==> config.mk <==
export PLATFORM = asap7
export DESIGN_NAME = serial_adder_nb_flat
export DESIGN_NICKNAME = d
export VERILOG_FILES = /design/src/rtl/serial_adder_nb_if.sv /design/src/rtl/serial_adder_nb.sv /design/src/flat_wrapper.sv
export SDC_FILE = /design/constraint.sdc
export NUM_CORES = 1
export LEC_CHECK = 0
export BUFFER_PORTS_ARGS = -buffer_cell BUFx4_ASAP7_75t_R
export CORE_MARGIN = 1.5
export CORE_UTILIZATION = 35
export CORNER = BC
export DETAILED_ROUTE_END_ITERATION = 10
export HOLD_SLACK_MARGIN = 15.0
export PLACE_DENSITY = 0.56
export SLEW_MARGIN = 20
export SYNTH_ARGS = -nofsm -noshare
export SYNTH_HDL_FRONTEND = slang
export SYNTH_SLANG_ARGS = --single-unit
export TNS_END_PERCENT = 10
==> constraint.sdc <==
# times in ps, capacitances in fF
create_clock -name clk -period 210 [get_ports clk]
set_clock_uncertainty 10 [all_clocks]
set_input_delay 21 -clock clk [delete_from_list [all_inputs] [get_ports clk]]
set_output_delay 21 -clock clk [all_outputs]
set_load 1 [all_outputs]
==> src/rtl/serial_adder_nb_if.sv <==
// Purpose : operand/result bundle for serial_adder_nb (start, operands, mode, status, result).
// Latency : n/a (wires only).
// Backpressure: none; the adder ignores start while busy is high.
// Ports   : master drives start/a/b/cin/sub and observes busy/done/sum/cout/overflow;
//           slave is the adder side.
interface serial_adder_nb_if #(
    parameter int WIDTH = 8
);
    logic             start;
    logic [WIDTH-1:0] a;
    logic [WIDTH-1:0] b;
    logic             cin;
    logic             sub;
    logic             busy;
    logic             done;
    logic [WIDTH-1:0] sum;
    logic             cout;
    logic             overflow;

    modport master (
        output start, a, b, cin, sub,
        input  busy, done, sum, cout, overflow
    );

    modport slave (
        input  start, a, b, cin, sub,
        output busy, done, sum, cout, overflow
    );
endinterface

==> src/rtl/serial_adder_nb.sv <==
// Purpose : digit-serial add/subtract, LSB first, DIGIT bits per clock through a ripple slice.
// Latency : WIDTH/DIGIT RUN cycles; done pulses WIDTH/DIGIT+1 edges after the accepted start.
// Backpressure: start is taken only when not busy (IDLE or DONE); starts during RUN are dropped.
// Ports   : clk, rst_n (synchronous, active low), bus (serial_adder_nb_if.slave):
//           start/a/b/cin/sub in; busy/done level status; sum/cout/overflow hold the last result.
module serial_adder_nb #(
    parameter int WIDTH = 8,
    parameter int DIGIT = 1
) (
    input  logic             clk,
    input  logic             rst_n,
    serial_adder_nb_if.slave bus
);
    localparam int STEPS = WIDTH / DIGIT;
    localparam int CNT_W = (STEPS > 1) ? $clog2(STEPS) : 1;

    if (WIDTH < 2 || DIGIT < 1 || DIGIT > WIDTH || (WIDTH % DIGIT) != 0) begin : g_bad_params
        $error("serial_adder_nb: WIDTH must be >= 2 and a multiple of DIGIT");
    end

    typedef enum logic [1:0] {
        IDLE = 2'd0,
        RUN  = 2'd1,
        DONE = 2'd2
    } state_t;

    state_t state;
    state_t state_nxt;

    logic             accept;
    logic             last_digit;
    logic             busy_c;
    logic             done_c;

    logic [WIDTH-1:0] a_sh;
    logic [WIDTH-1:0] b_sh;      // already inverted for subtract
    logic             carry;     // carry registered between digits
    logic [CNT_W-1:0] cnt;
    logic [WIDTH-1:0] res_sh;    // partial result, filled from the top
    logic [WIDTH-1:0] res_next;

    logic [WIDTH-1:0] sum_q;
    logic             cout_q;
    logic             ovf_q;

    logic [DIGIT-1:0] slice_sum;
    logic [DIGIT:0]   chain;     // chain[i] = carry into slice bit i

    assign accept     = bus.start && (state != RUN);
    assign last_digit = (state == RUN) && (cnt == CNT_W'(STEPS - 1));

    // State register
    always_ff @(posedge clk) begin
        if (!rst_n) begin
            state <= IDLE;
        end else begin
            state <= state_nxt;
        end
    end

    // Next state and status outputs
    always_comb begin
        state_nxt = state;
        busy_c    = 1'b0;
        done_c    = 1'b0;
        case (state)
            IDLE: begin
                if (accept) state_nxt = RUN;
            end
            RUN: begin
                busy_c = 1'b1;
                if (last_digit) state_nxt = DONE;
            end
            DONE: begin
                done_c    = 1'b1;
                state_nxt = accept ? RUN : IDLE;
            end
            default: state_nxt = IDLE;
        endcase
    end

    // DIGIT-bit ripple slice on the low bits of the shifting operands
    always_comb begin
        chain     = '0;
        slice_sum = '0;
        chain[0]  = carry;
        for (int i = 0; i < DIGIT; i++) begin
            slice_sum[i] = a_sh[i] ^ b_sh[i] ^ chain[i];
            chain[i+1]   = (a_sh[i] & b_sh[i]) | (chain[i] & (a_sh[i] ^ b_sh[i]));
        end
    end

    // New digit enters at the top; after STEPS shifts the word is aligned.
    assign res_next = WIDTH'({slice_sum, res_sh} >> DIGIT);

    // Datapath
    always_ff @(posedge clk) begin
        if (!rst_n) begin
            a_sh   <= '0;
            b_sh   <= '0;
            carry  <= 1'b0;
            cnt    <= '0;
            res_sh <= '0;
            sum_q  <= '0;
            cout_q <= 1'b0;
            ovf_q  <= 1'b0;
        end else if (accept) begin
            // Subtract is A + ~B + ~borrow_in, so invert B and the carry seed here.
            a_sh   <= bus.a;
            b_sh   <= bus.sub ? ~bus.b : bus.b;
            carry  <= bus.cin ^ bus.sub;
            cnt    <= '0;
            res_sh <= '0;
        end else if (state == RUN) begin
            a_sh   <= a_sh >> DIGIT;
            b_sh   <= b_sh >> DIGIT;
            carry  <= chain[DIGIT];
            cnt    <= cnt + CNT_W'(1);
            res_sh <= res_next;
            if (last_digit) begin
                // Only the final digit updates the visible result.
                sum_q  <= res_next;
                cout_q <= chain[DIGIT];
                ovf_q  <= chain[DIGIT] ^ chain[DIGIT-1];
            end
        end
    end

    assign bus.busy     = busy_c;
    assign bus.done     = done_c;
    assign bus.sum      = sum_q;
    assign bus.cout     = cout_q;
    assign bus.overflow = ovf_q;
endmodule

==> src/flat_wrapper.sv <==
// flat-port wrapper written by rule: the top's interface ports become plain ports
module serial_adder_nb_flat 
#(
    parameter int WIDTH = 8,
    parameter int DIGIT = 1
)
  (clk, rst_n, bus_start, bus_a, bus_b, bus_cin, bus_sub, bus_busy, bus_done, bus_sum, bus_cout, bus_overflow);
  serial_adder_nb_if #(.WIDTH(WIDTH)) bus_i ();
  input  logic clk;
  input  logic rst_n;
  input wire logic [$bits(bus_i.start)-1:0] bus_start;
  input wire logic [$bits(bus_i.a)-1:0] bus_a;
  input wire logic [$bits(bus_i.b)-1:0] bus_b;
  input wire logic [$bits(bus_i.cin)-1:0] bus_cin;
  input wire logic [$bits(bus_i.sub)-1:0] bus_sub;
  output wire logic [$bits(bus_i.busy)-1:0] bus_busy;
  output wire logic [$bits(bus_i.done)-1:0] bus_done;
  output wire logic [$bits(bus_i.sum)-1:0] bus_sum;
  output wire logic [$bits(bus_i.cout)-1:0] bus_cout;
  output wire logic [$bits(bus_i.overflow)-1:0] bus_overflow;
  assign bus_i.start = bus_start;
  assign bus_i.a = bus_a;
  assign bus_i.b = bus_b;
  assign bus_i.cin = bus_cin;
  assign bus_i.sub = bus_sub;
  assign bus_busy = bus_i.busy;
  assign bus_done = bus_i.done;
  assign bus_sum = bus_i.sum;
  assign bus_cout = bus_i.cout;
  assign bus_overflow = bus_i.overflow;
  serial_adder_nb #(.WIDTH(WIDTH), .DIGIT(DIGIT)) u_core (.clk(clk), .rst_n(rst_n), .bus(bus_i));
endmodule
==> results of run 1 <==
## cells in the mapped netlist (4+ instances only)
cell and instances:
OR3x1_ASAP7_75t_R 8, AND4x1_ASAP7_75t_R 11, INVx1_ASAP7_75t_R 42, OR4x1_ASAP7_75t_R 9, BUFx2_ASAP7_75t_R 17, XOR2x2_ASAP7_75t_R 10, BUFx3_ASAP7_75t_R 5, AND2x2_ASAP7_75t_R 4
AND3x1_ASAP7_75t_R 11, NOR2x1_ASAP7_75t_R 9, AO221x1_ASAP7_75t_R 7, OA31x2_ASAP7_75t_R 8, DFFHQNx1_ASAP7_75t_R 39, AO21x1_ASAP7_75t_R 11, OA211x2_ASAP7_75t_R 33
## final cells by class
type | count | area, um2 | share of cell area
Multi-Input combinational cell | 130 | 15.4 | 0.422
Clock inverter | 2 | 0.175 | 0.00480
Sequential cell | 39 | 11.4 | 0.312
Timing Repair Buffer | 53 | 5.00 | 0.137
Tap cell | 68 | 1.98 | 0.0544
Clock buffer | 6 | 0.598 | 0.0164
Inverter | 43 | 1.94 | 0.0532
## logic make-up (layout without fill, tap and decap cells)
logic type | after synthesis | in the layout | share of synthesized area
buf+inv | 67 | 104 | 0.126
compound gates | 62 | 62 | 0.267
simple gates | 57 | 57 | 0.176
flops | 39 | 39 | 0.372
xor+xnor | 10 | 10 | 0.0525
fa+ha+maj | 1 | 1 | 0.00669
## registers in the layout (all words and copies together), names as in the netlist
register and cells:
u_core.state 2, u_core.bus.overflow 1, u_core.bus.sum 8, u_core.b_sh 8, u_core.carry 1, u_core.res_sh 7, u_core.a_sh 8, u_core.bus.cout 1
u_core.cnt 3
## worst min path at each step
stage,start,end,slack [ps],cells after the start
floorplan,rst_n,u_core.cnt[0]$_SDFFE_PP0P_,30,2
finish,rst_n,u_core.res_sh[1]$_SDFFE_PP0P_,17,3
detailed placement,u_core.bus.sum[2]$_SDFFE_PN0P_,u_core.bus.sum[2]$_SDFFE_PN0P_,41,2
global route,rst_n,u_core.b_sh[7]$_SDFFE_PN0P_,17,3
global placement,u_core.bus.sum[2]$_SDFFE_PN0P_,u_core.bus.sum[2]$_SDFFE_PN0P_,41,2
CTS,rst_n,u_core.res_sh[1]$_SDFFE_PP0P_,17,3
## critical path: cells and delay by family (launching register included)
family,cells,cell delay (ps)
flops,1,56
simple gates,1,17
buf+inv,3,54
## per-layer routing
layer  track usage  vias to the layer above
M7               0                        -
M6               0                        0
M5          0.0117                        0
M4          0.0195                       16
M3          0.0889                       94
M2           0.106                     1163
M1               -                      894
## power by group through the flow
stage	Combinational, mW	Sequential (mW)	Clock, mW
after detailed placement	0.118	0.316	0
after CTS	0.123	0.305	0.179
after global routing	0.131	0.306	0.187
after global placement	0.118	0.316	0
after floorplan	0.0997	0.315	0
final	0.125	0.305	0.177
## repair_timing
item                       in CTS  in global routing
setup buffers                   1                  2
hold buffers                   11                  0
hold endpoints to repair       29                  0
setup endpoints to repair       2                  2
resized for setup               5                  2
pin swaps                       0                  1
==> impl_metrics.sql, run 1 <==
INSERT INTO impl_metrics (metric_group, metric, value, unit) VALUES
('outcome', 'outcome', 'finished, final reports clean', ''),
('place', 'pre_cts_ws', '23.4', 'ps'),
('die', 'die_x', '12.3', 'um'),
('clocking', 'clock_latency', '40', 'ps'),
('sta', 'timing_max_transition_violations_final', '0', ''),
('sta', 'setup_ws', '9.01', 'ps'),
('detailed_routing', 'drtPass1Iterations', '4', ''),
('setup_path', 'r2r_setup_slack', '41', 'ps'),
('layout', 'finish.cell_count_without_fillers', '341', ''),
('clocking', 'tritoncts', 'done', ''),
('setup_path', 'cp_cell_sequence', 'BUFx3, NAND2x2, INVx1, BUFx4', ''),
('place', 'portBuffers', '32', ''),
('power_and_ir_drop', 'clock_power_share', '0.291', ''),
('detailed_routing', 'routedLengthm2', '239', 'um'),
('setup_path', 'worstPathRequired', '179', 'ps'),
('clocking', 'cts.path.max_buffers', '2', ''),
('clocking', 'cts.root.buffer_cell', 'BUFx2_ASAP7_75t_R', ''),
('clocking', 'inserted_clock_buffers', '5', ''),
('layout', 'num-nets-final', '294', ''),
('power_and_ir_drop', 'share_seq_of_total_power', '0.503', ''),
('synth', 'synth.lib_cells_used.distinct', '24', ''),
('die', 'design.die.area', '152', 'um2'),
('synth', 'syn_inst', '236', ''),
('synth', 'syn-mean-instance-area', '0.129', 'um2'),
('clocking', 'cts.clk_slew.worst_paths', '31', 'ps'),
('setup_path', 'timing.critical_path.from_type', 'flop', ''),
('setup_path', 'highest_net_fanout_along_the_worst_path', '16', ''),
('setup_path', 'worst_r2r_path_cells', '5', ''),
('sta', 'unrepaired_setup_endpoints_after_global_routing', 'no', ''),
('setup_path', 'timing.setup.critical_path_class', 'flop to output port', ''),
('sta', 'timing.final.crit_share', '0.957', ''),
('global_routing', 'grt_first_pass_wirelength', '937', 'um'),
('setup_path', 'worst_setup_path_endpoint', 'bus_busy', ''),
('power_and_ir_drop', 'share_comb_of_total_power', '0.206', ''),
('sta', 'max_clock_freq', '4980', 'MHz'),
('detailed_routing', 'wl', '574', 'um'),
('detailed_routing', 'route.detailed.vias_per_inst', '6.35', ''),
('global_routing', 'grt_start_max_net_pins', '40', ''),
('global_routing', 'overflow', '0', ''),
('die', 'fp-row-count', '34', ''),
('detailed_routing', 'm3RoutedLength', '267', 'um'),
('power_and_ir_drop', 'cellPowerDensity', '16600', 'nW/um2'),
('place', 'globalplace.congestion', '0.524', ''),
('sta', 'finalSetupViolations', '0', ''),
('setup_path', 'worstPathArrival', '170', 'ps'),
('synth', 'area_of_the_mapped_netlist', '30.5', 'um2'),
('layout', 'areaGrowthSynthToFinish', '19.4', '%'),
('hold_path', 'min-delay-path-class', 'primary input to flop', ''),
('sta', 'whs', '16.5', 'ps'),
('synth', 'ys_ff_latch', '39', ''),
('place', 'place.detailed.hpwl', '365', 'um'),
('die', 'top_level_ports', '33', ''),
('synth', 'synthTopCellsByArea', 'DFFHQNx1_ASAP7_75t_R, OA211x2_ASAP7_75t_R, INVx1_ASAP7_75t_R', ''),
('setup_path', 'critPathMaxStageDelay', '56', 'ps'),
('layout', 'count_of_fill_cells_added_during_filler_insertion', '455', ''),
('setup_path', 'setup.worst_path.end_class', 'output port', ''),
('die', 'initial_standard_cell_utilization_of_the_core', '0.358', ''),
('global_routing', 'track_usage', '0.0463', ''),
('synth', 'synth_area_leader_cell', 'DFFHQNx1_ASAP7_75t_R', ''),
('synth', 'synth_flop_cell', 'DFFHQNx1_ASAP7_75t_R', ''),
('synth', 'synth-warning-count', '1', ''),
('sta', 'setup-tns-final', '0', 'ps'),
('detailed_routing', 'maxUsedRoutingLayer', 'M5', ''),
('layout', 'final_layout_size_suffix_gt1_frac', '0.465', ''),
('layout', 'fin_util', '0.428', ''),
('sta', 'timing.final.hold_violations', '0', ''),
('layout', 'postLayoutCellArea', '36.5', 'um2'),
('die', 'core_ar', '85.3', 'um2'),
('die', 'die_boundary_height', '12.3', 'um'),
('power_and_ir_drop', 'power_switching_share', '0.272', ''),
('detailed_routing', 'drc_errors', '0', '');
(Power assumes the default switching activity.)
==> run 2: changes to the inputs <==
ABC_AREA = 1   (was unset)
==> run 2 against run 1 <==
Utilization up 3.1 points. Sequential cell count unchanged. Total power down 0.50%. Design area up 9.8%. Via count down 5.5%. Setup slack better by 1.5 ps. Final cell count up 11%. Register-to-register slack worse by 9.9 ps. Sequential share of layout area down 2.8 points. Combinational power about the same.
==> impl_metrics.sql, run 2 <==
INSERT INTO impl_metrics (metric_group, metric, value, unit) VALUES
('outcome', 'outcome', 'finished, final reports clean', ''),
('setup_path', 'worst_r2r_path_cells', '6', ''),
('layout', 'postLayoutCellArea', '40.1', 'um2'),
('sta', 'setup_ws', '10.5', 'ps'),
('hold_path', 'holdCritStartpoint', 'bus_sub', ''),
('layout', 'count_of_fill_cells_added_during_filler_insertion', '459', ''),
('power_and_ir_drop', 'vdd_ir_drop_max', '3.65', 'mV'),
('place', 'detailed_place.area', '36.5', 'um2'),
('clocking', 'cts.path.max_buffers', '2', ''),
('detailed_routing', 'dr.first_iter.drc_count', '36', ''),
('synth', 'area_of_the_mapped_netlist', '31.8', 'um2'),
('synth', 'synthDominantCellAreaShare', '0.358', ''),
('setup_path', 'reg_to_reg_start', 'u_core.state[0]$_SDFFE_PN0P_', ''),
('power_and_ir_drop', 'power.total', '603', 'uW'),
('layout', 'final_layout_size_suffix_gt1_frac', '0.359', ''),
('die', 'die_x', '12.5', 'um'),
('die', 'core_ar', '87.2', 'um2'),
('clocking', 'cts.clk_slew.worst_paths', '28', 'ps'),
('global_routing', 'overflow', '0', ''),
('setup_path', 'r2r_setup_slack', '31', 'ps'),
('synth', 'synth.lib_cells_used.distinct', '21', ''),
('global_routing', 'first_global_vias', '2082', ''),
('sta', 'unrepaired_setup_endpoints_after_global_routing', 'no', ''),
('clocking', 'post_cts.repair.setup_buffers', '0', ''),
('synth', 'synth_sequential_area_ratio', '0.358', ''),
('clocking', 'inserted_clock_buffers', '5', ''),
('die', 'fp-row-count', '34', ''),
('sta', 'whs', '15.7', 'ps'),
('place', 'globalplace.congestion', '0.500', ''),
('clocking', 'cts-htree-levels', '2', ''),
('place', 'portBuffers', '32', ''),
('global_routing', 'track_usage', '0.0438', ''),
('layout', 'final_cell_mix', 'AOI21x1_ASAP7_75t_R, BUFx2_ASAP7_75t_R, DFFHQNx1_ASAP7_75t_R, INVx1_ASAP7_75t_R, BUFx4_ASAP7_75t_R', ''),
('global_routing', 'grt_start_max_net_pins', '30', ''),
('detailed_routing', 'drc_errors', '0', ''),
('job', 'max-cap-violations', '0', ''),
('synth', 'synth_flop_cell', 'DFFHQNx1_ASAP7_75t_R', ''),
('global_routing', 'grt_first_pass_wirelength', '895', 'um'),
('synth', 'synth_area_leader_cell', 'DFFHQNx1_ASAP7_75t_R', ''),
('clocking', 'clock_sinks', '39', ''),
('layout', 'areaGrowthSynthToFinish', '26.1', '%'),
('place', 'place.detailed.hpwl', '366', 'um'),
('die', 'initial_standard_cell_utilization_of_the_core', '0.364', ''),
('sta', 'period_minus_slack', '200', 'ps'),
('detailed_routing', 'wire_per_inst', '1.33', 'um'),
('synth', 'synthTopCellsByArea', 'DFFHQNx1_ASAP7_75t_R, AOI21x1_ASAP7_75t_R, NAND2x1_ASAP7_75t_R', ''),
('layout', 'antenna_cells', '0', ''),
('place', 'placed_cells_incl_taps', '334', ''),
('setup_path', 'worstPathArrival', '169', 'ps'),
('sta', 'finalSetupViolations', '0', ''),
('synth', 'synth_nets', '262', ''),
('setup_path', 'timing.rr.end', 'u_core.a_sh[6]$_SDFFE_PN0P_', ''),
('setup_path', 'timing.setup.critical_path_class', 'flop to output port', ''),
('place', 'pre_cts_ws', '35.2', 'ps'),
('synth', 'synthMostInstantiatedCell', 'AOI21x1_ASAP7_75t_R', ''),
('die', 'top_level_ports', '33', ''),
('hold_path', 'holdPathStages', '4', ''),
('setup_path', 'highest_net_fanout_along_the_worst_path', '8', ''),
('synth', 'syn-mean-instance-area', '0.132', 'um2'),
('layout', 'fin_util', '0.459', ''),
('power_and_ir_drop', 'cellPowerDensity', '15100', 'nW/um2'),
('synth', 'synth_async_sr_flop_share', '0', ''),
('sta', 'max_slew_margin', '0.699', ''),
('hold_path', 'min-delay-path-class', 'primary input to flop', ''),
('sta', 'max_clock_freq', '5010', 'MHz'),
('clocking', 'tritoncts', 'done', ''),
('sta', 'worst-slew-pin-transition', '96.5', 'ps'),
('clocking', 'cts.root.buffer_cell', 'BUFx2_ASAP7_75t_R', ''),
('die', 'die_boundary_height', '12.5', 'um'),
('synth', 'synth-warning-count', '1', ''),
('sta', 'setup-tns-final', '0', 'ps'),
('power_and_ir_drop', 'power.static_leakage', '24.1', 'nW'),
('detailed_routing', 'wl', '505', 'um'),
('setup_path', 'timing.critical_path.from_type', 'flop', ''),
('detailed_routing', 'drtPass1Iterations', '2', ''),
('detailed_routing', 'vias', '2047', ''),
('sta', 'timing_max_transition_violations_final', '0', ''),
('detailed_routing', 'route.detailed.vias_per_inst', '5.39', ''),
('synth', 'netlist_top_cells_count', 'AOI21x1_ASAP7_75t_R, DFFHQNx1_ASAP7_75t_R, INVx1_ASAP7_75t_R, NAND2x1_ASAP7_75t_R, NOR2x1_ASAP7_75t_R', ''),
('synth', 'syn_inst', '240', ''),
('layout', 'num-nets-final', '333', ''),
('sta', 'timing.final.crit_share', '0.950', ''),
('synth', 'ys_ff_latch', '39', ''),
('setup_path', 'worstPathRequired', '179', 'ps'),
('hold_path', 'hold_end', 'u_core.b_sh[5]$_SDFFE_PN0P_', ''),
('sta', 'timing.final.hold_violations', '0', ''),
('detailed_routing', 'ant_nets', '0', ''),
('die', 'design.die.area', '157', 'um2'),
('layout', 'finish.cell_count_without_fillers', '380', ''),
('clocking', 'clock_latency', '40', 'ps'),
('setup_path', 'setup.worst_path.end_class', 'output port', ''),
('layout', 'layout_commonest_cell', 'AOI21x1_ASAP7_75t_R', '');
-- run 2: per-layer routing --
layer / vias to the layer above / wire length [um] / GRT usage / share of wire
M1: 891 / - / - / -
M2: 1086 / 213 / 0.0962 / 0.42
M3: 53 / 234 / 0.0855 / 0.46
M4: 17 / 33 / 0.0166 / 0.065
M5: 0 / 24 / 0.0157 / 0.048
M6: 0 / 0 / 0 / 0
M7: - / 0 / 0 / 0
-- run 2: worst max-delay path by stage --
stage	from	end	cells past startpoint
finish	u_core.state[1]$_SDFFE_PN0P_	bus_busy	3
global route	u_core.state[1]$_SDFFE_PN0P_	bus_busy	3
CTS	u_core.state[1]$_SDFFE_PN0P_	bus_busy	3
detailed placement	u_core.state[1]$_SDFFE_PN0P_	u_core.res_sh[2]$_SDFFE_PP0P_	5
global placement	u_core.state[1]$_SDFFE_PN0P_	u_core.bus.sum[5]$_SDFFE_PN0P_	4
floorplan	u_core.state[0]$_SDFFE_PN0P_	u_core.cnt[2]$_SDFFE_PP0P_	6
-- run 2: where the power goes --
| group | total (mW) | internal, mW | leakage [nW] | switching, mW |
|---|---|---|---|---|
| clock | 0.176 | 0.0785 | 0.582 | 0.0974 |
| combinational | 0.127 | 0.0597 | 17.0 | 0.0670 |
| sequential | 0.301 | 0.292 | 6.44 | 0.00895 |
| total | 0.603 | 0.430 | 24.1 | 0.173 |
-- run 2: critical path: stages (launching register included) --
cell and delay [ps]:
DFFHQNx2_ASAP7_75t_R 59, INVx3_ASAP7_75t_R 10, NOR2x1_ASAP7_75t_R 27, BUFx4_ASAP7_75t_R 32
-- run 2: repair_timing --
item	4_1_cts	5_1_grt
endpoints found under the hold margin	18	0
endpoints found under the setup margin	0	1
gates resized for setup	0	1
hold buffers	38	0
-- run 2: final cells by class --
class,count,area [um2],share of cell area
Multi-Input combinational cell,150,17.4,0.433
Sequential cell,39,11.4,0.284
Timing Repair Buffer,79,6.88,0.172
Tap cell,68,1.98,0.0495
Inverter,36,1.66,0.0415
Clock buffer,7,0.714,0.0178
Clock inverter,1,0.0729,0.00182
-- run 2: cells by family after synthesis --
logic type / count (synthesis) / synth area share
AO/OA/AOI/OAI: 63 / 0.229
XOR/XNOR: 11 / 0.0556
adder cells (fa/ha/maj): 1 / 0.00643
buffers and inverters: 51 / 0.0955
flip-flops: 39 / 0.358
AND/OR/NAND/NOR: 75 / 0.255
==> run 3: changes to the inputs <==
RECOVER_POWER = 50   (was unset)
==> run 3 against run 2 <==
Fmax decreased by 0.39%. Design area decreased by 0.18%. First-iteration DRC count decreased by 2.8%. Combinational power about the same. Global-route usage unchanged. Sequential share of layout area increased by 0.052 points. Via count decreased by 0.39%. Sequential power about the same. Clock power about the same. Clock-buffer cell count unchanged. Non-clock buffer count unchanged. Critical endpoint is now u_core.bus.sum[3]$_SDFFE_PN0P_. Largest cell class unchanged. Highest routed layer unchanged.
==> impl_metrics.sql, run 3 (synthesis gave the netlist of run 2 again) <==
INSERT INTO impl_metrics (metric_group, metric, value, unit) VALUES
('place', 'place.detailed.hpwl', '366', 'um'),
('sta', 'max_slew_margin', '0.631', ''),
('die', 'design.die.area', '157', 'um2'),
('global_routing', 'track_usage', '0.0438', ''),
('layout', 'areaGrowthSynthToFinish', '25.9', '%'),
('layout', 'num-nets-final', '333', ''),
('layout', 'final_cell_mix', 'AOI21x1_ASAP7_75t_R, BUFx2_ASAP7_75t_R, DFFHQNx1_ASAP7_75t_R, INVx1_ASAP7_75t_R', ''),
('place', 'pre_cts_ws', '35.2', 'ps'),
('setup_path', 'worst_r2r_path_cells', '5', ''),
('setup_path', 'highest_net_fanout_along_the_worst_path', '14', ''),
('power_and_ir_drop', 'cellPowerDensity', '15100', 'nW/um2'),
('sta', 'max_clock_freq', '4990', 'MHz'),
('clocking', 'clock_latency', '40', 'ps'),
('setup_path', 'timing.critical_path.from_type', 'flop', ''),
('global_routing', 'first_global_vias', '2082', ''),
('detailed_routing', 'wl', '504', 'um'),
('setup_path', 'worst_path_max_delay_cell', 'DFFHQNx1_ASAP7_75t_R', ''),
('sta', 'setup-tns-final', '0', 'ps'),
('clocking', 'cts-htree-levels', '2', ''),
('setup_path', 'critPathMaxStageDelay', '57', 'ps'),
('global_routing', 'grt_first_pass_wirelength', '895', 'um'),
('global_routing', 'grt_start_max_net_pins', '30', ''),
('sta', 'finalSetupViolations', '0', ''),
('detailed_routing', 'ant_nets', '0', ''),
('job', 'max-cap-violations', '0', ''),
('sta', 'timing.final.crit_share', '0.954', ''),
('die', 'core_ar', '87.2', 'um2'),
('sta', 'timing.final.hold_violations', '0', ''),
('power_and_ir_drop', 'vdd_ir_drop_max', '3.64', 'mV'),
('clocking', 'cts.path.max_buffers', '2', ''),
('clocking', 'clock_sinks', '39', ''),
('sta', 'setup_ws', '9.71', 'ps'),
('power_and_ir_drop', 'power.static_leakage', '24.0', 'nW'),
('sta', 'unrepaired_setup_endpoints_after_global_routing', 'no', ''),
('place', 'detailed_place.area', '36.5', 'um2'),
('layout', 'layout_commonest_cell', 'AOI21x1_ASAP7_75t_R', ''),
('setup_path', 'timing.setup.critical_path_class', 'flop to flop', ''),
('sta', 'period_minus_slack', '200', 'ps'),
('die', 'die_boundary_height', '12.5', 'um'),
('layout', 'final_layout_size_suffix_gt1_frac', '0.356', ''),
('clocking', 'cts.clk_slew.worst_paths', '28', 'ps'),
('die', 'fp-row-count', '34', ''),
('clocking', 'inserted_clock_buffers', '5', ''),
('place', 'portBuffers', '32', ''),
('detailed_routing', 'vias', '2039', ''),
('die', 'die_x', '12.5', 'um'),
('place', 'globalplace.congestion', '0.500', ''),
('sta', 'timing_max_transition_violations_final', '0', ''),
('outcome', 'outcome', 'finished, final reports clean', ''),
('layout', 'count_of_fill_cells_added_during_filler_insertion', '460', ''),
('detailed_routing', 'drtPass1Iterations', '2', ''),
('setup_path', 'setup.worst_path.end_class', 'flop', ''),
('layout', 'postLayoutCellArea', '40.0', 'um2'),
('clocking', 'tritoncts', 'done', ''),
('detailed_routing', 'drc_errors', '0', ''),
('detailed_routing', 'dr.first_iter.drc_count', '35', ''),
('clocking', 'cts.root.buffer_cell', 'BUFx2_ASAP7_75t_R', ''),
('setup_path', 'worstPathRequired', '228', 'ps'),
('setup_path', 'cp_cell_sequence', 'INVx5, NAND2x1, BUFx3, OAI21x1, AOI21x1', ''),
('sta', 'worst-slew-pin-transition', '118', 'ps'),
('setup_path', 'worstPathArrival', '218', 'ps'),
('die', 'initial_standard_cell_utilization_of_the_core', '0.364', ''),
('detailed_routing', 'route.detailed.vias_per_inst', '5.37', ''),
('detailed_routing', 'wire_per_inst', '1.33', 'um'),
('hold_path', 'holdPathStages', '4', ''),
('die', 'top_level_ports', '33', ''),
('global_routing', 'overflow', '0', ''),
('hold_path', 'min-delay-path-class', 'primary input to flop', ''),
('layout', 'antenna_cells', '0', '');
-- run 3: cell types whose count changed in the layout (fill, tap and decap cells not counted) --
cell                 change
NAND2x1_ASAP7_75t_R      +1
BUFx2_ASAP7_75t_R        +1
BUFx3_ASAP7_75t_R        -1
NAND2x2_ASAP7_75t_R      -1
-- run 3: path summary, 6_finish.rpt --
kind	from	slack, ps	endpoint
setup / recovery	u_core.state[0]$_SDFFE_PN0P_	10	u_core.bus.sum[3]$_SDFFE_PN0P_
hold / removal	bus_sub	16	u_core.b_sh[5]$_SDFFE_PN0P_
setup reg to reg	u_core.state[0]$_SDFFE_PN0P_	10	u_core.bus.sum[3]$_SDFFE_PN0P_
hold reg to reg	u_core.bus.sum[2]$_SDFFE_PN0P_	34	u_core.bus.sum[2]$_SDFFE_PN0P_
-- run 3: power by group --
group / total, mW / switching, mW / internal, mW
sequential: 0.301 / 0.00894 / 0.292
combinational: 0.126 / 0.0669 / 0.0595
clock: 0.176 / 0.0974 / 0.0785
total: 0.603 / 0.173 / 0.430
-- run 3: stage by stage --
step | utilization | std cells | hold slack [ps] | total power [mW]
floorplan | - | 240 | 13.3 | 0.402
global placement | 0.418 | 334 | 33.0 | 0.422
detailed placement | 0.418 | 334 | 33.1 | 0.423
CTS | 0.459 | 380 | 15.2 | 0.608
global route | 0.458 | 380 | 15.6 | 0.622
finish | 0.458 | 380 | 15.7 | 0.603
-- run 3: critical path: cells and delay by family, from the launching register on --
kind	cells	cell delay [ps]
AOI/OAI and AO/OA	2	19
and+or+nand+nor	1	54
buffers and inverters	2	44
DFF	1	57
-- run 3: final cells by class --
type                       instances  area (um2)  share of cell area
clock buffer                       7       0.714              0.0179
timing repair buffer              79        6.87               0.172
multi-input combinational        150        17.3               0.433
tap                               68        1.98              0.0496
clock inverter                     1      0.0729             0.00182
sequential                        39        11.4               0.285
inverter                          36        1.66              0.0416
-- run 3: metal layers --
| metal | track usage | share of wire | routed length, um |
|---|---|---|---|
| M2 | 0.0962 | 0.42 | 213 |
| M3 | 0.0855 | 0.46 | 234 |
| M4 | 0.0166 | 0.063 | 32 |
| M5 | 0.0157 | 0.048 | 24 |
| M6 | 0 | 0 | 0 |
| M7 | 0 | 0 | 0 |
-- run 3: what timing repair did --
action                     4_1_cts  5_1_grt
gates resized for setup          0        1
hold buffers                    38        0
hold endpoints to repair        18        0
setup buffers                    0        0
setup endpoints to repair        0        1
